### src/rtl/pb_tile_pwr_seq.sv
// Tile power sequencer: walks each tile's clk_en/rst_n through a safe order,
// one tile at a time, with round-robin arbitration among pending tiles.
module pb_tile_pwr_seq #(
  parameter int unsigned NumTiles       = 16,
  parameter int unsigned ClkToRstCycles = 8,
  parameter int unsigned RstToClkCycles = 8,
  localparam int unsigned CntWidth =
    $clog2(((ClkToRstCycles > RstToClkCycles) ? ClkToRstCycles : RstToClkCycles) + 1)
) (
  input  logic                clk_i,
  input  logic                rst_i,
  input  logic [NumTiles-1:0] tile_on_req_i,
  output logic [NumTiles-1:0] tile_rst_no,
  output logic [NumTiles-1:0] tile_clk_en_o,
  output logic [NumTiles-1:0] tile_on_o,
  output logic                busy_o,
  output logic                done_o
);

  localparam int unsigned IdxWidth = (NumTiles > 1) ? $clog2(NumTiles) : 1;

  typedef enum logic [1:0] {
    S_IDLE,
    S_UP,
    S_DOWN
  } state_e;

  state_e                r_state, w_state_nxt;
  logic [IdxWidth-1:0]   r_grant, w_grant_nxt;
  logic [IdxWidth-1:0]   r_ptr, w_ptr_nxt;
  logic [CntWidth-1:0]   r_cnt, w_cnt_nxt;
  logic [NumTiles-1:0]   r_rst_n, w_rst_n_nxt;
  logic [NumTiles-1:0]   r_clk_en, w_clk_en_nxt;
  logic [NumTiles-1:0]   r_on, w_on_nxt;
  logic                  r_busy, w_busy_nxt;
  logic                  r_done, w_done_nxt;

  logic [NumTiles-1:0]   w_pending;
  logic                  w_found;
  logic [IdxWidth-1:0]   w_arb_idx;
  logic [IdxWidth:0]     w_cand;

  assign w_pending = tile_on_req_i ^ r_on;

  // Round-robin search: first pending tile at or after the pointer, wrapping.
  always_comb begin
    w_found   = 1'b0;
    w_arb_idx = '0;
    w_cand    = '0;
    for (int k = 0; k < int'(NumTiles); k++) begin
      w_cand = {1'b0, r_ptr} + (IdxWidth+1)'(k);
      if (w_cand >= (IdxWidth+1)'(NumTiles)) begin
        w_cand = w_cand - (IdxWidth+1)'(NumTiles);
      end
      if (!w_found && w_pending[w_cand[IdxWidth-1:0]]) begin
        w_found   = 1'b1;
        w_arb_idx = w_cand[IdxWidth-1:0];
      end
    end
  end

  always_comb begin
    w_state_nxt  = r_state;
    w_grant_nxt  = r_grant;
    w_ptr_nxt    = r_ptr;
    w_cnt_nxt    = r_cnt;
    w_rst_n_nxt  = r_rst_n;
    w_clk_en_nxt = r_clk_en;
    w_on_nxt     = r_on;
    w_busy_nxt   = r_busy;
    w_done_nxt   = 1'b0;
    unique case (r_state)
      S_IDLE: begin
        if (w_found) begin
          w_grant_nxt = w_arb_idx;
          w_ptr_nxt   = (w_arb_idx == IdxWidth'(NumTiles - 1)) ? '0 : w_arb_idx + 1'b1;
          w_cnt_nxt   = '0;
          w_busy_nxt  = 1'b1;
          if (tile_on_req_i[w_arb_idx]) begin
            w_state_nxt             = S_UP;
            w_clk_en_nxt[w_arb_idx] = 1'b1;
          end else begin
            w_state_nxt            = S_DOWN;
            w_rst_n_nxt[w_arb_idx] = 1'b0;
          end
        end
      end
      S_UP: begin
        if (r_cnt == CntWidth'(ClkToRstCycles - 1)) begin
          w_rst_n_nxt[r_grant] = 1'b1;
          w_on_nxt[r_grant]    = 1'b1;
          w_done_nxt           = 1'b1;
          w_busy_nxt           = 1'b0;
          w_state_nxt          = S_IDLE;
        end else begin
          w_cnt_nxt = r_cnt + 1'b1;
        end
      end
      S_DOWN: begin
        if (r_cnt == CntWidth'(RstToClkCycles - 1)) begin
          w_clk_en_nxt[r_grant] = 1'b0;
          w_on_nxt[r_grant]     = 1'b0;
          w_done_nxt            = 1'b1;
          w_busy_nxt            = 1'b0;
          w_state_nxt           = S_IDLE;
        end else begin
          w_cnt_nxt = r_cnt + 1'b1;
        end
      end
      default: begin
        w_state_nxt = S_IDLE;
      end
    endcase
  end

  always_ff @(posedge clk_i or posedge rst_i) begin
    if (rst_i) begin
      r_state <= S_IDLE;
    end else begin
      r_state <= w_state_nxt;
    end
  end

  always_ff @(posedge clk_i or posedge rst_i) begin
    if (rst_i) begin
      r_grant  <= '0;
      r_ptr    <= '0;
      r_cnt    <= '0;
      r_rst_n  <= '0;
      r_clk_en <= '0;
      r_on     <= '0;
      r_busy   <= 1'b0;
      r_done   <= 1'b0;
    end else begin
      r_grant  <= w_grant_nxt;
      r_ptr    <= w_ptr_nxt;
      r_cnt    <= w_cnt_nxt;
      r_rst_n  <= w_rst_n_nxt;
      r_clk_en <= w_clk_en_nxt;
      r_on     <= w_on_nxt;
      r_busy   <= w_busy_nxt;
      r_done   <= w_done_nxt;
    end
  end

  assign tile_rst_no   = r_rst_n;
  assign tile_clk_en_o = r_clk_en;
  assign tile_on_o     = r_on;
  assign busy_o        = r_busy;
  assign done_o        = r_done;

endmodule

### config.mk
export PLATFORM = ihp-sg13g2
export DESIGN_NAME = pb_tile_pwr_seq
export DESIGN_NICKNAME = d
export VERILOG_FILES = /design/src/rtl/pb_tile_pwr_seq.sv
export SDC_FILE = /design/constraint.sdc
export NUM_CORES = 1
export LEC_CHECK = 0
export BUFFER_PORTS_ARGS = -buffer_cell sg13g2_buf_2
export CAP_MARGIN = 25
export CORE_MARGIN = 20
export CORE_UTILIZATION = 35
export DETAILED_ROUTE_END_ITERATION = 10
export PLACE_DENSITY = 0.52
export SETUP_SLACK_MARGIN = 0.3
export SLEW_MARGIN = 20
export SYNTH_ARGS = -nofsm -noshare
export SYNTH_HDL_FRONTEND = slang
export SYNTH_SLANG_ARGS = --single-unit
### constraint.sdc
create_clock -name clk_i -period 6.65 [get_ports clk_i]
set_clock_uncertainty 0.05 [all_clocks]
set_input_delay 0.665 -clock clk_i [delete_from_list [all_inputs] [get_ports clk_i]]
set_output_delay 0.665 -clock clk_i [all_outputs]
set_load 0.03 [all_outputs]
### ihp-sg13g2_excerpts/config.mk
# Excerpt of ihp-sg13g2/config.mk
# A value set with ?= is a default, which the design's own settings replace.
export DONT_USE_CELLS += \
sg13g2_lgcp_1 \
sg13g2_sighold \
sg13g2_slgcp_1 \
sg13g2_dfrbp_2
export CORE_MARGIN ?= 17.5
export PLACE_DENSITY ?= 0.65
export MIN_ROUTING_LAYER    ?= Metal2
export MAX_ROUTING_LAYER    ?= Metal5
### ihp-sg13g2_excerpts/tech.lef
# Excerpt of ihp-sg13g2/lef/sg13g2_tech.lef
LAYER Metal1
  TYPE ROUTING ;
  DIRECTION HORIZONTAL ;
  PITCH 0.42 ;
  WIDTH 0.16 ;
END Metal1
LAYER Metal2
  TYPE ROUTING ;
  DIRECTION VERTICAL ;
  PITCH 0.48 ;
  WIDTH 0.20 ;
END Metal2
LAYER Metal3
  TYPE ROUTING ;
  DIRECTION HORIZONTAL ;
  PITCH 0.42 ;
  WIDTH 0.20 ;
END Metal3
LAYER Metal4
  TYPE ROUTING ;
  DIRECTION VERTICAL ;
  PITCH 0.48 ;
  WIDTH 0.20 ;
END Metal4
LAYER Metal5
  TYPE ROUTING ;
  DIRECTION HORIZONTAL ;
  PITCH 0.42 ;
  WIDTH 0.20 ;
END Metal5
# Excerpt of ihp-sg13g2/lef/sg13g2_stdcell.lef
SITE CoreSite
  CLASS CORE ;
  SIZE 0.48 BY 3.78 ;
END CoreSite
### ihp-sg13g2_excerpts/setRC.tcl
# Excerpt of ihp-sg13g2/setRC.tcl
# kohm/um and pF/um, for estimates until the routed wires are extracted.
set_layer_rc -layer Metal2 -resistance 2.53519E-03 -capacitance 1.69121E-04
set_layer_rc -layer Metal3 -resistance 1.54329E-03 -capacitance 1.82832E-04
set_layer_rc -layer Metal4 -resistance 6.31424E-04 -capacitance 1.66454E-04
set_layer_rc -layer Metal5 -resistance 6.84051E-04 -capacitance 8.57431E-05
set_wire_rc -signal -resistance 2.07259E-03 -capacitance 1.73072E-04
set_wire_rc -clock -resistance 2.48603E-03 -capacitance 1.44812E-04
### ihp-sg13g2_excerpts/cells.lib
/* Parts of the Liberty data used for synthesis and timing (excerpt, values as in the source).
   Cells: for some kinds of gate, the type with the most total area after synthesis of the first
   run. Some cells of the worst setup path after layout of the first run are included. Delay tables
   are given for some arcs of that path, cut to the rows and columns near its slews and loads. Where
   several tables fit an arc's edges, the slowest sets its delay; tables that set no delay on this
   path are left out. Everything else is left out. */
/* ihp-sg13g2/lib/sg13g2_stdcell_typ_1p20V_25C.lib */
library (sg13g2_stdcell_typ_1p20V_25C) {
  delay_model : table_lookup;
  capacitive_load_unit (1,pf);
  leakage_power_unit : "1pW";
  time_unit : "1ns";
  voltage_unit : "1V";
  input_threshold_pct_fall : 50;
  input_threshold_pct_rise : 50;
  nom_temperature : 25;
  nom_voltage : 1.2;
  output_threshold_pct_fall : 50;
  output_threshold_pct_rise : 50;
  slew_lower_threshold_pct_fall : 20;
  slew_lower_threshold_pct_rise : 20;
  slew_upper_threshold_pct_fall : 80;
  slew_upper_threshold_pct_rise : 80;
  operating_conditions (sg13g2_stdcell_typ_1p20V_25C) {
    process : 1;
    temperature : 25;
    voltage : 1.2;
  }
  lu_table_template (TIMING_DELAY_7x7ds1) {
    variable_1 : input_net_transition;
    variable_2 : total_output_net_capacitance;
  }
  cell (sg13g2_a21oi_1) {
    area : 9.072;
    cell_leakage_power : 114.477;
    pin (Y) {
      direction : "output";
      function : "!((A1*A2)+B1)";
      max_capacitance : 0.3;
    }
    pin (A1) {
      direction : "input";
      capacitance : 0.00301392;
      rise_capacitance : 0.00298592;
      fall_capacitance : 0.00304192;
    }
    pin (A2) {
      direction : "input";
      capacitance : 0.00304949;
      rise_capacitance : 0.00309582;
      fall_capacitance : 0.00300316;
    }
    pin (B1) {
      direction : "input";
      capacitance : 0.00287829;
      rise_capacitance : 0.0029488;
      fall_capacitance : 0.00280779;
    }
  }
  cell (sg13g2_a22oi_1) {
    area : 10.8486;
    pin (Y) {
      direction : "output";
      function : "!((A1*A2)+(B1*B2))";
      max_capacitance : 0.3;
      timing () {
        related_pin : "A2";
        timing_sense : negative_unate;
        timing_type : combinational;
        when : "(A1 * B1)";
        cell_fall (TIMING_DELAY_7x7ds1) {
          index_1 ("0.0966, 0.174, 0.3294");
          index_2 ("0.001, 0.0234");
          values ( \
            "0.0785711, 0.180684", \
            "0.0991092, 0.213344", \
            "0.128457, 0.267354" \
          );
        }
      }
    }
    pin (A1) {
      direction : "input";
      capacitance : 0.00310361;
      rise_capacitance : 0.00308057;
      fall_capacitance : 0.00312665;
    }
    pin (A2) {
      direction : "input";
      capacitance : 0.00309569;
      rise_capacitance : 0.00314706;
      fall_capacitance : 0.00304433;
    }
    pin (B1) {
      direction : "input";
      capacitance : 0.00303787;
      rise_capacitance : 0.00317505;
      fall_capacitance : 0.0029007;
    }
    pin (B2) {
      direction : "input";
      capacitance : 0.00301539;
      rise_capacitance : 0.00307879;
      fall_capacitance : 0.002952;
    }
  }
  cell (sg13g2_buf_1) {
    area : 7.2576;
    pin (X) {
      direction : "output";
      function : "A";
      max_capacitance : 0.3;
      timing () {
        related_pin : "A";
        timing_sense : positive_unate;
        timing_type : combinational;
        cell_fall (TIMING_DELAY_7x7ds1) {
          index_1 ("0.0186, 0.0966");
          index_2 ("0.0234, 0.039, 0.0648");
          values ( \
            "0.107891, 0.142774, 0.200168", \
            "0.142136, 0.177085, 0.234525" \
          );
        }
      }
    }
    pin (A) {
      direction : "input";
      capacitance : 0.00226339;
      rise_capacitance : 0.00229273;
      fall_capacitance : 0.00223405;
    }
  }
  cell (sg13g2_dfrbpq_1) {
    area : 48.9888;
    cell_leakage_power : 510.516;
    pin (Q) {
      direction : "output";
      function : "IQ";
      max_capacitance : 0.3;
      timing () {
        related_pin : "CLK";
        timing_sense : non_unate;
        timing_type : rising_edge;
        cell_rise (TIMING_DELAY_7x7ds1) {
          index_1 ("0.0186, 0.0966");
          index_2 ("0.0234, 0.039, 0.0648");
          values ( \
            "0.221556, 0.264872, 0.336742", \
            "0.259702, 0.303134, 0.374646" \
          );
        }
      }
    }
    pin (CLK) {
      direction : "input";
      capacitance : 0.00276968;
      rise_capacitance : 0.00296935;
      fall_capacitance : 0.00253673;
    }
    pin (D) {
      direction : "input";
      capacitance : 0.00141962;
      rise_capacitance : 0.00140953;
      fall_capacitance : 0.00142972;
    }
    pin (RESET_B) {
      direction : "input";
      capacitance : 0.00508666;
      rise_capacitance : 0.00509659;
      fall_capacitance : 0.00507838;
    }
    ff (IQ,IQN) {
      clear : "RESET_B'";
      clocked_on : "CLK";
      next_state : "D";
    }
  }
  cell (sg13g2_mux4_1) {
    area : 38.1024;
    cell_leakage_power : 464.975;
    pin (X) {
      direction : "output";
      function : "(A0*(!S0*!S1))+(A1*(S0*!S1))+(A2*(!S0*S1))+(A3*(S0*S1))";
      max_capacitance : 0.3;
      timing () {
        related_pin : "S0";
        timing_sense : negative_unate;
        timing_type : combinational;
        when : "(A2 * !A3 * S1)";
        cell_fall (TIMING_DELAY_7x7ds1) {
          index_1 ("0.3294, 0.6408");
          index_2 ("0.001, 0.0234, 0.039");
          values ( \
            "0.296848, 0.377372, 0.417106", \
            "0.352369, 0.433161, 0.472763" \
          );
        }
      }
    }
    pin (A0) {
      direction : "input";
      capacitance : 0.0027824;
      rise_capacitance : 0.00282588;
      fall_capacitance : 0.00273892;
    }
    pin (A1) {
      direction : "input";
      capacitance : 0.00275974;
      rise_capacitance : 0.00280055;
      fall_capacitance : 0.00271894;
    }
    pin (A2) {
      direction : "input";
      capacitance : 0.00278105;
      rise_capacitance : 0.0028228;
      fall_capacitance : 0.0027393;
    }
    pin (A3) {
      direction : "input";
      capacitance : 0.00284281;
      rise_capacitance : 0.00288339;
      fall_capacitance : 0.00280222;
    }
    pin (S0) {
      direction : "input";
      capacitance : 0.00824878;
      rise_capacitance : 0.00983066;
      fall_capacitance : 0.0066669;
    }
    pin (S1) {
      direction : "input";
      capacitance : 0.00501805;
      rise_capacitance : 0.0050733;
      fall_capacitance : 0.0049628;
    }
  }
  cell (sg13g2_nand3_1) {
    area : 9.072;
    pin (Y) {
      direction : "output";
      function : "!(A*B*C)";
      max_capacitance : 0.3;
      timing () {
        related_pin : "C";
        timing_sense : negative_unate;
        timing_type : combinational;
        cell_fall (TIMING_DELAY_7x7ds1) {
          index_1 ("0.0966, 0.174, 0.3294");
          index_2 ("0.039, 0.0648, 0.108");
          values ( \
            "0.317191, 0.471129, 0.728545", \
            "0.344842, 0.499122, 0.756678", \
            "0.395541, 0.55316, 0.811579" \
          );
        }
      }
    }
    pin (A) {
      direction : "input";
      capacitance : 0.00287977;
      rise_capacitance : 0.00291574;
      fall_capacitance : 0.0028438;
    }
    pin (B) {
      direction : "input";
      capacitance : 0.00300949;
      rise_capacitance : 0.00311491;
      fall_capacitance : 0.00290407;
    }
    pin (C) {
      direction : "input";
      capacitance : 0.00297917;
      rise_capacitance : 0.00310025;
      fall_capacitance : 0.00285809;
    }
  }
  cell (sg13g2_nor3_2) {
    area : 16.3296;
    pin (Y) {
      direction : "output";
      function : "!(A+B+C)";
      max_capacitance : 0.6;
      timing () {
        related_pin : "A";
        timing_sense : negative_unate;
        timing_type : combinational;
        cell_rise (TIMING_DELAY_7x7ds1) {
          index_1 ("0.174, 0.3294, 0.6408");
          index_2 ("0.001, 0.0468, 0.078");
          values ( \
            "0.109775, 0.323608, 0.461461", \
            "0.128533, 0.362803, 0.502901", \
            "0.149125, 0.428172, 0.57874" \
          );
        }
      }
    }
    pin (A) {
      direction : "input";
      capacitance : 0.00575969;
      rise_capacitance : 0.00569391;
      fall_capacitance : 0.00582547;
    }
    pin (B) {
      direction : "input";
      capacitance : 0.0057518;
      rise_capacitance : 0.00575015;
      fall_capacitance : 0.00575344;
    }
    pin (C) {
      direction : "input";
      capacitance : 0.00557185;
      rise_capacitance : 0.00574315;
      fall_capacitance : 0.00540054;
    }
  }
  cell (sg13g2_o21ai_1) {
    area : 9.072;
    pin (Y) {
      direction : "output";
      function : "!((A1+A2)*B1)";
      max_capacitance : 0.3;
      timing () {
        related_pin : "B1";
        timing_sense : negative_unate;
        timing_type : combinational;
        when : "(!A1 * A2)";
        cell_rise (TIMING_DELAY_7x7ds1) {
          index_1 ("0.0186, 0.0966, 0.174, 0.3294");
          index_2 ("0.039, 0.0648");
          values ( \
            "0.156151, 0.242507", \
            "0.200681, 0.287231", \
            "0.241251, 0.329751", \
            "0.311932, 0.411152" \
          );
        }
      }
    }
    pin (A1) {
      direction : "input";
      capacitance : 0.00337155;
      rise_capacitance : 0.00346418;
      fall_capacitance : 0.00327892;
    }
    pin (A2) {
      direction : "input";
      capacitance : 0.0033406;
      rise_capacitance : 0.00352754;
      fall_capacitance : 0.00315366;
    }
    pin (B1) {
      direction : "input";
      capacitance : 0.00320963;
      rise_capacitance : 0.00329962;
      fall_capacitance : 0.00311964;
    }
  }
  cell (sg13g2_xnor2_1) {
    area : 14.5152;
    cell_leakage_power : 194.767;
    pin (Y) {
      direction : "output";
      function : "!(A^B)";
      max_capacitance : 0.3;
    }
    pin (A) {
      direction : "input";
      capacitance : 0.00562179;
      rise_capacitance : 0.00565498;
      fall_capacitance : 0.0055886;
    }
    pin (B) {
      direction : "input";
      capacitance : 0.00508831;
      rise_capacitance : 0.00510961;
      fall_capacitance : 0.00506701;
    }
  }
}
# Cells and area after synthesis of the first run, for the excerpt's cell types
# synth_cells_by_type
cell_type,n,area_um2
dfrbpq_1,64,3135.3
mux4_1,46,1752.7
xnor2_1,30,435.5
a21oi_1,46,417.3
a22oi_1,36,390.5
o21ai_1,41,372.0
nand3_1,25,226.8
nor3_2,8,130.6
buf_1,10,72.6
types not in the excerpt (34),336,3470.9
total,642,10404.2

# Slew, load and delay along the final worst setup path of the first run
# With extracted wires. A load is pins plus wire; the timer also models wire resistance, so a delay can differ from the table's value at that load.
# layout_path_start
path_kind,reg-to-reg
launch_clk_at_ns,0.2876
# layout_arcs
cell_type,pins,edge_in_out,wire_delay_in_ns,in_slew_ns,fanout,output_load_pF,arc_delay_ns
dfrbpq_1,CLK->Q,rise->rise,0.0000,0.0275,7,0.0341,0.2554
buf_1,A->X,rise->rise,0.0002,0.1436,8,0.0813,0.3232
buf_1,A->X,rise->rise,0.0010,0.3337,8,0.0810,0.3628
buf_1,A->X,rise->rise,0.0012,0.3331,8,0.0872,0.3798
mux4_1,S0->X,rise->fall,0.0009,0.3578,5,0.0270,0.3914
mux4_1,A0->X,fall->fall,0.0004,0.1131,5,0.0208,0.2673
a221oi_1,C1->Y,fall->rise,0.0003,0.1013,5,0.0196,0.2329
nand3_1,C->Y,rise->fall,0.0002,0.3038,8,0.0462,0.4301
nor3_2,A->Y,fall->rise,0.0006,0.4023,1,0.0062,0.1611
a221oi_1,A1->Y,rise->fall,0.0001,0.1051,2,0.0145,0.1547
o21ai_1,B1->Y,fall->rise,0.0003,0.1339,8,0.0521,0.2642
mux4_1,S0->X,rise->fall,0.0005,0.5302,1,0.0050,0.3471
mux2_2,A0->X,fall->fall,0.0000,0.0547,7,0.0296,0.1876
buf_1,A->X,fall->fall,0.0004,0.0812,6,0.0385,0.1689
nor3_2,B->Y,fall->rise,0.0003,0.1244,4,0.0227,0.1952
a22oi_1,A2->Y,rise->fall,0.0005,0.1803,1,0.0037,0.1141
# layout_path_end
t_arrival_ns,4.5305
required_ns,6.7488
slack_ns,2.2183

==> results.md, run 1 <==
- Status: finished with violations
- Failing checks: max-fanout violations
- Fin. max-slew vios: 0
- Crit-path most repeated cell: sg13g2_buf_1
- Remaining global-route overflow: 0
- Setup bufs post-CTS: 0
- Startpoint type of the worst setup path: register
- Count of input and output buffers: 67
- Post-cts hold buffer count: 0
- Maximum clock rate: 226 MHz
- Yosys warning count: 1
- Highest cell delay on the worst timing path: 430 ps
- Signed area change from the synthesized netlist to the final layout: 9.28%
- N_taps: 0
- Worst slew margin relative to its limit: 77.8%
- Synth Cell Area: 10400 um^2
- Arrival time of data at the critical path endpoint: 4530 ps
- Max capacitance violation total: 0
- Cell types with the highest counts after synthesis: sg13g2_dfrbpq_1 (64), sg13g2_nor2_1 (57), sg13g2_nand2_1 (52)
- HPWL reported at the end of detailed placement: 22200 um
- Post-synthesis sequential element count: 64
- Net count of the finished layout: 741
- Height of the die: 212 um
- DR WL Metal4: 1190 um
- Routed via count divided by cell count: 7.37
- Num Clock Sinks: 64
- Clk pin slew, worst setup/hold paths: 30 ps
- Max Root-Sink Buffers: 2
- Post-cts sizing count: 0
- First-pass GRT wire length: 39800 um
- Sequential area share after synthesis: 30.1%
- Clock insertion delay at the later pin of the skew report: 290 ps
- Min Tclk post-route: 4430 ps
- Most instantiated flip-flop cell in the synthesis netlist: sg13g2_dfrbpq_1
- Total via count in the routed design: 5317
- WL Metal3: 11700 um
- Final setup viols: 0
- Routed wire length: 26600 um
- GPL Wtd Cong: 0.540
- Cell at the root of the clock tree: sg13g2_buf_8
- Type of the worst setup path: reg -> reg
- Count of antenna diodes in the layout: 0
- WL per Instance: 36.9 um
- Starting density of the core: 36.4%
- Final critical-path share of the clock period: 66.6%
- Data required time at the worst endpoint: 6750 ps
- Area fraction of the dominant cell type after synthesis: 30.1%
- Gate count after technology mapping: 642
- # IOs: 68
- Maximum number of pins on one net before global-route repair: 17
- Avg Cell Area, Syn: 16.2 um^2
- Die Span X: 212 um
- Net count of the mapped netlist: 660
- Iteration-0 DRC count of the detailed router: 392
- Count of nets left with antenna violations after detail routing: 0
- Number of failing hold endpoints at the final stage: 0
- Ratio of cells with drive above 1 in the final layout: 16.4%
- Placed cell area: 10600 um^2
- TritonCTS clock tree: built
- Maximum fanout encountered on the critical timing path: 8
- Top-count cell post-synth: sg13g2_dfrbpq_1
- Total CTS buffers: 17
- Max-fanout violation count: 1
- Cell area after layout: 11400 um^2
- Number of rows created at floorplan: 44
- Total global routing track utilization: 7.88%
- Cells along the critical path: buf_1 -> buf_1 -> buf_1 -> mux4_1 -> mux4_1 -> a221oi_1 -> nand3_1 -> nor3_2 -> a221oi_1 -> o21ai_1 -> mux4_1 -> mux2_2 -> buf_1 -> nor3_2 -> a22oi_1
- Slowest cell on the critical path: sg13g2_nand3_1
- H-tree depth: 4
- CP Capture Type: register
- RSZ-0062 raised after global routing: false
- Slew of the pin with the lowest slew margin: 557 ps
- Initial antenna violation count: 0
- Area enclosed by the die boundary: 45100 um^2
- Wire length on Metal2: 13800 um
- Post-Route Setup TNS: 0 ps
- Total core area: 28600 um^2
- Hold WC Path Type: reg -> reg
- Main area contributors after synthesis: sg13g2_dfrbpq_1 (30%), sg13g2_mux4_1 (17%), sg13g2_xnor2_1 (4.2%)
- DRC Markers: 0
- First-pass iteration count of the detailed router: 5
- Number of distinct library cell variants in the gate-level netlist after synthesis: 43
- Vias in the first global route: 5375
- Cell taking the most area after synthesis: sg13g2_dfrbpq_1
[worst max-delay path, delay by kind of cell, from the launching register on]
family | cells | cell delay (ps)
and+or+nand+nor | 3 | 790
AOI/OAI and AO/OA | 4 | 750
muxes | 4 | 1200
DFF | 1 | 260
buffers and inverters | 4 | 1230
[final timing paths]
kind / startpoint / endpoint / slack [ps] / cells past startpoint
worst max register to register: r_ptr[0]$_DFFE_PP0P_ / tile_rst_no[13]$_DFFE_PP0P_ / 2220 / 15
worst min register to register: tile_clk_en_o[10]$_DFFE_PP0P_ / tile_clk_en_o[10]$_DFFE_PP0P_ / 230 / 2
max in group asynchronous: rst_i / tile_on_o[4]$_DFFE_PP0P_ / 5140 / 5
worst min-delay path: tile_clk_en_o[10]$_DFFE_PP0P_ / tile_clk_en_o[10]$_DFFE_PP0P_ / 230 / 2
worst max-delay path: r_ptr[0]$_DFFE_PP0P_ / tile_rst_no[13]$_DFFE_PP0P_ / 2220 / 15
min in group asynchronous: rst_i / tile_on_o[8]$_DFFE_PP0P_ / 670 / 2
[cell families (layout without fill, tap and decap cells)]
group,count (synthesis),count (layout),share of synthesized area [%]
xor+xnor,48,48,6.70
simple gates,227,227,19.6
buf+inv,93,172,9.19
flops,64,64,30.1
mux,64,64,20.0
compound gates,146,146,14.4
[cells in the final DEF, fill, tap and decap left out, types with 8 or more instances in the layout]
cell type	count
sg13g2_buf_2	67
sg13g2_dfrbpq_1	64
sg13g2_nor2_1	57
sg13g2_nand2_1	52
sg13g2_mux4_1	46
sg13g2_a21oi_1	46
sg13g2_inv_1	45
sg13g2_o21ai_1	41
sg13g2_buf_1	40
sg13g2_a22oi_1	36
sg13g2_xnor2_1	30
sg13g2_nand3_1	25
sg13g2_xor2_1	18
sg13g2_and2_1	17
sg13g2_mux2_1	16
sg13g2_buf_16	16
sg13g2_nor3_1	14
sg13g2_nor2b_1	11
sg13g2_a21o_1	10
sg13g2_nor3_2	8
sg13g2_a21oi_2	8
sg13g2_nand2b_1	8
[flip-flops by register name (all words and copies together) (netlist names)]
| name | flops |
|---|---|
| tile_clk_en_o | 16 |
| tile_on_o | 16 |
| r_state | 2 |
| busy_o | 1 |
| r_cnt | 4 |
| r_ptr | 4 |
| tile_rst_no | 16 |
| done_o | 1 |
| r_grant | 4 |
[layer usage]
metal	global-route usage [%]	vias to the layer above	share of wire [%]
Metal3	12.1	189	44
Metal4	0.384	0	4.5
Metal5	0	-	0
Metal1	-	2565	-
Metal2	20.0	2563	52
[area by class of cell]
class	count	area [um^2]
Clock buffer	17	749
Timing Repair Buffer	107	898
Inverter	48	274
Fill cell	1794	17200
Multi-Input combinational cell	485	6310
Sequential cell	64	3140
[through the flow]
stage                     std cells  setup WS [ps]  hold slack (ps)  utilization, %
after floorplan                 642           3730              239               -
after detailed placement        704           2290              227            37.2
after global placement          704           2430              223            37.2
final                           721           2220              232            39.8
after global routing            721           1990              245            39.8
after CTS                       721           2270              236            39.8
Power of run 1 is not shown: default switching activity piles up to over one toggle a cycle in this logic, so the estimate is an artifact.
==> run 2, diff against run 1 <==
Settings changed: PLACE_DENSITY 0.52 to 0.54.
Clock period 6.65 ns to 3.6 ns, I/O delays scaled along.
==> results.md, run 2 (synthesized netlist as in run 1, its figures left out) <==
- Remaining global-route overflow: 0 (unchanged)
- Hold path start: tile_rst_no[13]$_DFFE_PP0P_ (was tile_clk_en_o[10]$_DFFE_PP0P_)
- Cell area after layout: 11700 um^2 (was 11400 um^2)
- Area enclosed by the die boundary: 45100 um^2 (unchanged)
- Cell at the root of the clock tree: sg13g2_buf_8 (unchanged)
- Count of nets left with antenna violations after detail routing: 0 (unchanged)
- Family with the most delay on the worst path: compound AO/OA/AOI/OAI gates (was buffers and inverters)
- Height of the die: 212 um (unchanged)
- Clock insertion delay at the later pin of the skew report: 300 ps (was 290 ps)
- Maximum fanout encountered on the critical timing path: 8 (unchanged)
- Buf/Inv on CP: 4 (unchanged)
- Data required time at the worst endpoint: 3720 ps (was 6750 ps)
- Fin. max-slew vios: 0 (unchanged)
- Status: finished with violations (unchanged)
- N_taps: 0 (unchanged)
- Ratio of cells with drive above 1 in the final layout: 17.6% (was 16.4%)
- Total core area: 28600 um^2 (unchanged)
- Max-fanout violation count: 1 (unchanged)
- Total via count in the routed design: 5397 (was 5317)
- Hold WC Path Type: reg -> reg (unchanged)
- Count of input and output buffers: 67 (unchanged)
- Final Non-Filler Cells: 748 (was 721)
- CP Capture Type: register (unchanged)
- Cell Count Post-Placement: 717 (was 704)
- Crit-path most repeated cell: sg13g2_buf_4 (was sg13g2_buf_1)
- Depth of the most critical reg-to-reg path: 14 (was 15)
- Final setup viols: 0 (unchanged)
- Arrival time of data at the critical path endpoint: 3270 ps (was 4530 ps)
- Total CTS buffers: 17 (unchanged)
- Min Tclk post-route: 3160 ps (was 4430 ps)
- TritonCTS clock tree: built (unchanged)
- Max Root-Sink Buffers: 2 (unchanged)
- Iteration-0 DRC count of the detailed router: 334 (was 392)
- HPWL reported at the end of detailed placement: 22300 um (was 22200 um)
- Routed wire length: 26500 um (was 26600 um)
- Max capacitance violation total: 0 (unchanged)
- Placed cell area: 10700 um^2 (was 10600 um^2)
- Failing checks: max-fanout violations (unchanged)
- Slowest cell on the critical path: sg13g2_a221oi_1 (was sg13g2_nand3_1)
- Die Span X: 212 um (unchanged)
- Number of failing hold endpoints at the final stage: 0 (unchanged)
- H-tree depth: 4 (unchanged)
- Leading cell types in the layout, fill and taps excluded: sg13g2_buf_2 (74), sg13g2_dfrbpq_1 (64), sg13g2_nor2_1 (57) (was sg13g2_buf_2 (67), sg13g2_dfrbpq_1 (64), sg13g2_nor2_1 (57))
- GPL Wtd Cong: 0.535 (was 0.540)
- Startpoint type of the worst setup path: register (unchanged)
- First-pass iteration count of the detailed router: 4 (was 5)
- Crit path launch: r_ptr[0]$_DFFE_PP0P_ (unchanged)
- Maximum clock rate: 317 MHz (was 226 MHz)
- Number of cells on the critical path: 14 (was 15)
- Total global routing track utilization: 7.77% (was 7.88%)
- Routed via count divided by cell count: 7.22 (was 7.37)
- Net count of the finished layout: 768 (was 741)
- Slew of the pin with the lowest slew margin: 368 ps (was 557 ps)
- Most common cell after layout, fill and taps aside: sg13g2_buf_2 (unchanged)
- Clk pin slew, worst setup/hold paths: 30 ps (about the same)
- Post-Route Setup TNS: 0 ps (unchanged)
- Number of rows created at floorplan: 44 (unchanged)
- WL per Instance: 35.5 um (was 36.9 um)
- Count of antenna diodes in the layout: 0 (unchanged)
- Critical register-to-register path endpoint: tile_clk_en_o[9]$_DFFE_PP0P_ (was tile_rst_no[13]$_DFFE_PP0P_)
- Highest cell delay on the worst timing path: 340 ps (was 430 ps)
- Maximum number of pins on one net before global-route repair: 17 (unchanged)
- Final critical-path share of the clock period: 87.7% (was 66.6%)
- Slack of the worst reg-to-reg path: 440 ps (was 2220 ps)
- Launching point of the worst reg2reg path: r_ptr[0]$_DFFE_PP0P_ (unchanged)
- First-pass GRT wire length: 39300 um (was 39800 um)
- Vias in the first global route: 5470 (was 5375)
- Starting density of the core: 36.4% (unchanged)
- DRC Markers: 0 (unchanged)
- Cells along the critical path: buf_4 -> buf_4 -> mux4_1 -> a22oi_1 -> a221oi_1 -> nand3_1 -> buf_4 -> nor4_2 -> a21o_1 -> o21ai_1 -> buf_1 -> nor2_1 -> a21oi_2 -> a21oi_2 (was buf_1 -> buf_1 -> buf_1 -> mux4_1 -> mux4_1 -> a221oi_1 -> nand3_1 -> nor3_2 -> a221oi_1 -> o21ai_1 -> mux4_1 -> mux2_2 -> buf_1 -> nor3_2 -> a22oi_1)
- # IOs: 68 (unchanged)
- Signed area change from the synthesized netlist to the final layout: 12.0% (was 9.28%)
- Capture point of the worst path: tile_clk_en_o[9]$_DFFE_PP0P_ (was tile_rst_no[13]$_DFFE_PP0P_)
- Num Clock Sinks: 64 (unchanged)
- Initial antenna violation count: 0 (unchanged)
- Type of the worst setup path: reg -> reg (unchanged)
- Worst slew margin relative to its limit: 85.3% (was 77.8%)
- RSZ-0062 raised after global routing: false (unchanged)
## run 2: changes by cell type in the layout (fill, tap and decap cells not counted)
cell           change
sg13g2_buf_4       +4
sg13g2_buf_2       +7
sg13g2_nor4_2      +1
sg13g2_nor4_1      -1
sg13g2_buf_1      +14
sg13g2_buf_8       +2
## run 2: what timing repair did
item | CTS | global route
pin swaps | 1 | 4
setup endpoints to repair | 29 | 32
setup buffers | 1 | 13
hold buffers | 0 | 0
gates resized for setup | 0 | 4
## run 2: through the flow
| step | worst slack (ps) | hold WS [ps] | utilization (%) |
|---|---|---|---|
| 6_report | 444 | 235 | 40.8 |
| 4_1_cts | 366 | 236 | 40.2 |
| 2_1_floorplan | 983 | 239 | - |
| 3_5_place_dp | 169 | 227 | 37.6 |
| 3_3_place_gp | 252 | 222 | 37.6 |
| 5_1_grt | 316 | 248 | 40.8 |
## run 2: worst min-delay path by stage
| stage | to | slack [ps] | depth (start not counted) |
|---|---|---|---|
| 6_report | tile_rst_no[13]$_DFFE_PP0P_ | 240 | 2 |
| 5_1_grt | tile_rst_no[13]$_DFFE_PP0P_ | 250 | 2 |
| 4_1_cts | tile_clk_en_o[9]$_DFFE_PP0P_ | 240 | 2 |
| 3_5_place_dp | tile_clk_en_o[9]$_DFFE_PP0P_ | 230 | 2 |
| 3_3_place_gp | tile_clk_en_o[8]$_DFFE_PP0P_ | 220 | 2 |
| 2_1_floorplan | r_cnt[0]$_DFFE_PP0P_ | 240 | 1 |
## run 2: routing by layer
metal   global-route usage, %  routed length [um]  up-vias  share of wire [%]
Metal3                   12.3               11700      188                 44
Metal2                   19.5               13600     2592                 51
Metal5                      0                  12        -              0.045
Metal1                      -                   -     2615                  -
Metal4                  0.138                1210        2                4.6
## run 2: area by class of cell
class                           count  area (um^2)
Clock buffer                       17          749
Fill cell                        1797        16900
Inverter                           48          274
Multi-Input combinational cell    485         6330
Sequential cell                    64         3140
Timing Repair Buffer              134         1170
## run 2: worst min-delay path: stages (launching register included)
cell and delay [ps]:
sg13g2_dfrbpq_1 170, sg13g2_inv_1 30, sg13g2_a22oi_1 40
Power of run 2 is left out for the same reason.
==> run 3, diff against run 2 <==
Settings changed: ABC_CLOCK_PERIOD_IN_PS from default to 3600, CELL_PAD_IN_SITES_DETAIL_PLACEMENT from default to 1, CELL_PAD_IN_SITES_GLOBAL_PLACEMENT from default to 1, HOLD_SLACK_MARGIN from default to 0.02, PLACE_DENSITY 0.54 to 0.65.
==> results.md, run 3 (synthesized netlist as in run 1, its figures left out) <==
- Count of input and output buffers: 67 (unchanged)
- N_taps: 0 (unchanged)
- Critical register-to-register path endpoint: tile_rst_no[10]$_DFFE_PP0P_ (was tile_clk_en_o[9]$_DFFE_PP0P_)
- Launching point of the worst reg2reg path: r_ptr[0]$_DFFE_PP0P_ (unchanged)
- Clock insertion delay at the later pin of the skew report: 300 ps (about the same)
- HPWL reported at the end of detailed placement: 24100 um (was 22300 um)
- Max Root-Sink Buffers: 2 (unchanged)
- Fin util: 40.6% (was 40.8%)
- Total core area: 28600 um^2 (unchanged)
- Hold WC Path Type: reg -> reg (unchanged)
- H-tree depth: 4 (unchanged)
- Maximum clock rate: 314 MHz (was 317 MHz)
- Arrival time of data at the critical path endpoint: 3290 ps (was 3270 ps)
- Buf/Inv on CP: 4 (unchanged)
- Net count of the finished layout: 765 (was 768)
- TritonCTS clock tree: built (unchanged)
- Ratio of cells with drive above 1 in the final layout: 18.0% (was 17.6%)
- Most common cell after layout, fill and taps aside: sg13g2_buf_2 (unchanged)
- Slack of the worst reg-to-reg path: 420 ps (was 440 ps)
- WL per Instance: 39.1 um (was 35.5 um)
- Max capacitance violation total: 0 (unchanged)
- Count of nets left with antenna violations after detail routing: 0 (unchanged)
- Family with the most delay on the worst path: multiplexers (was compound AO/OA/AOI/OAI gates)
- Startpoint type of the worst setup path: register (unchanged)
- Clk pin slew, worst setup/hold paths: 30 ps (about the same)
- Min Tclk post-route: 3180 ps (was 3160 ps)
- Depth of the most critical reg-to-reg path: 15 (was 14)
- Final setup viols: 0 (unchanged)
- Number of rows created at floorplan: 44 (unchanged)
- Routed via count divided by cell count: 7.41 (was 7.22)
- Fin. max-slew vios: 0 (unchanged)
- Slowest cell on the critical path: sg13g2_mux4_1 (was sg13g2_a221oi_1)
- Routed wire length: 29100 um (was 26500 um)
- Status: finished with violations (unchanged)
- Hold-critical path endpoint: tile_clk_en_o[9]$_DFFE_PP0P_ (was tile_rst_no[13]$_DFFE_PP0P_)
- Total via count in the routed design: 5519 (was 5397)
- GPL Wtd Cong: 0.604 (was 0.535)
- Post-cts hold buffer count: 0 (unchanged)
- # IOs: 68 (unchanged)
- Number of fill cells in the layout: 2010 (was 1797)
- Worst slew margin relative to its limit: 85.0% (was 85.3%)
- Total CTS buffers: 17 (unchanged)
- Vias in the first global route: 5689 (was 5470)
- Highest cell delay on the worst timing path: 340 ps (about the same)
- Num Clock Sinks: 64 (unchanged)
- RSZ-0062 raised after global routing: false (unchanged)
- Signed area change from the synthesized netlist to the final layout: 11.6% (was 12.0%)
- DRC Markers: 0 (unchanged)
- Cells on Worst Hold Path: 2 (unchanged)
- Post-Route Setup TNS: 0 ps (unchanged)
- Area enclosed by the die boundary: 45100 um^2 (unchanged)
- First-pass iteration count of the detailed router: 5 (was 4)
- Leading cell types in the layout, fill and taps excluded: sg13g2_buf_2 (77), sg13g2_dfrbpq_1 (64), sg13g2_nor2_1 (55) (was sg13g2_buf_2 (74), sg13g2_dfrbpq_1 (64), sg13g2_nor2_1 (57))
- Final critical-path share of the clock period: 88.4% (was 87.7%)
- Total global routing track utilization: 8.57% (was 7.77%)
- Remaining global-route overflow: 0 (unchanged)
- CP Capture Type: register (unchanged)
- Type of the worst setup path: reg -> reg (unchanged)
- Height of the die: 212 um (unchanged)
- Cells along the critical path: buf_2 -> buf_2 -> mux4_1 -> mux2_1 -> a221oi_1 -> buf_1 -> nand4_1 -> and3_1 -> o21ai_1 -> a22oi_1 -> buf_8 -> mux2_1 -> mux4_1 -> nor2_2 -> a22oi_1 (was buf_4 -> buf_4 -> mux4_1 -> a22oi_1 -> a221oi_1 -> nand3_1 -> buf_4 -> nor4_2 -> a21o_1 -> o21ai_1 -> buf_1 -> nor2_1 -> a21oi_2 -> a21oi_2)
- Cell at the root of the clock tree: sg13g2_buf_8 (unchanged)
- Slew of the pin with the lowest slew margin: 377 ps (was 368 ps)
- Data required time at the worst endpoint: 3710 ps (was 3720 ps)
- Die Span X: 212 um (unchanged)
- Max-fanout violation count: 1 (unchanged)
- Hold path start: tile_clk_en_o[9]$_DFFE_PP0P_ (was tile_rst_no[13]$_DFFE_PP0P_)
- Maximum fanout encountered on the critical timing path: 8 (unchanged)
- Starting density of the core: 36.4% (unchanged)
- Maximum number of pins on one net before global-route repair: 17 (unchanged)
- Hold WS: 239 ps (was 235 ps)
- Failing checks: max-fanout violations (unchanged)
- Number of failing hold endpoints at the final stage: 0 (unchanged)
- Initial antenna violation count: 0 (unchanged)
- Count of antenna diodes in the layout: 0 (unchanged)
- Iteration-0 DRC count of the detailed router: 474 (was 334)
- First-pass GRT wire length: 43200 um (was 39300 um)
[run 3: area by class of cell]
| cell class | count | area, um^2 | share of cell area [%] |
|---|---|---|---|
| flip-flops and latches | 64 | 3140 | 27.0 |
| clock buffers | 17 | 749 | 6.45 |
| repair buffers | 131 | 1140 | 9.79 |
| multi-input cells | 485 | 6320 | 54.4 |
| inverters | 48 | 274 | 2.36 |
[run 3: metrics by stage]
| step | instances | setup slack, ps | area (um^2) |
|---|---|---|---|
| after floorplan | 642 | 983 | 10400 |
| after global placement | 718 | 143 | 10800 |
| after detailed placement | 718 | 102 | 10800 |
| after CTS | 737 | 369 | 11500 |
| after global routing | 745 | 242 | 11600 |
| final | 745 | 418 | 11600 |
[run 3: worst reg2reg max path: cells and delay by family, from the launching register on]
family,cells,stage delay [ps]
mux,4,920
flops,1,250
compound gates,4,580
buf+inv,4,690
simple gates,3,530
[run 3: worst max path at each step]
stage	startpoint	to	cells after the start
floorplan	tile_on_req_i[5]	r_state[1]$_DFFE_PP0P_	16
global placement	r_ptr[0]$_DFFE_PP0P_	r_state[0]$_DFFE_PP0P_	14
detailed placement	r_ptr[0]$_DFFE_PP0P_	r_state[0]$_DFFE_PP0P_	14
CTS	r_ptr[0]$_DFFE_PP0P_	tile_rst_no[9]$_DFFE_PP0P_	14
global route	r_ptr[0]$_DFFE_PP0P_	tile_clk_en_o[6]$_DFFE_PP0P_	16
finish	r_ptr[0]$_DFFE_PP0P_	tile_rst_no[10]$_DFFE_PP0P_	15
[run 3: metal layers]
layer | vias up | GRT usage (%) | share of wire (%) | wire length (um)
Metal1 | 2612 | - | - | -
Metal2 | 2671 | 22.4 | 54 | 15700
Metal3 | 232 | 12.5 | 41 | 12000
Metal4 | 4 | 0.561 | 4.9 | 1420
Metal5 | - | 0 | 0.041 | 12
[run 3: repair_timing]
action | in CTS | in global routing
resized for setup | 3 | 2
setup endpoints to repair | 35 | 33
setup buffers | 2 | 8
pin swaps | 1 | 6
Power of run 3 is left out for the same reason.
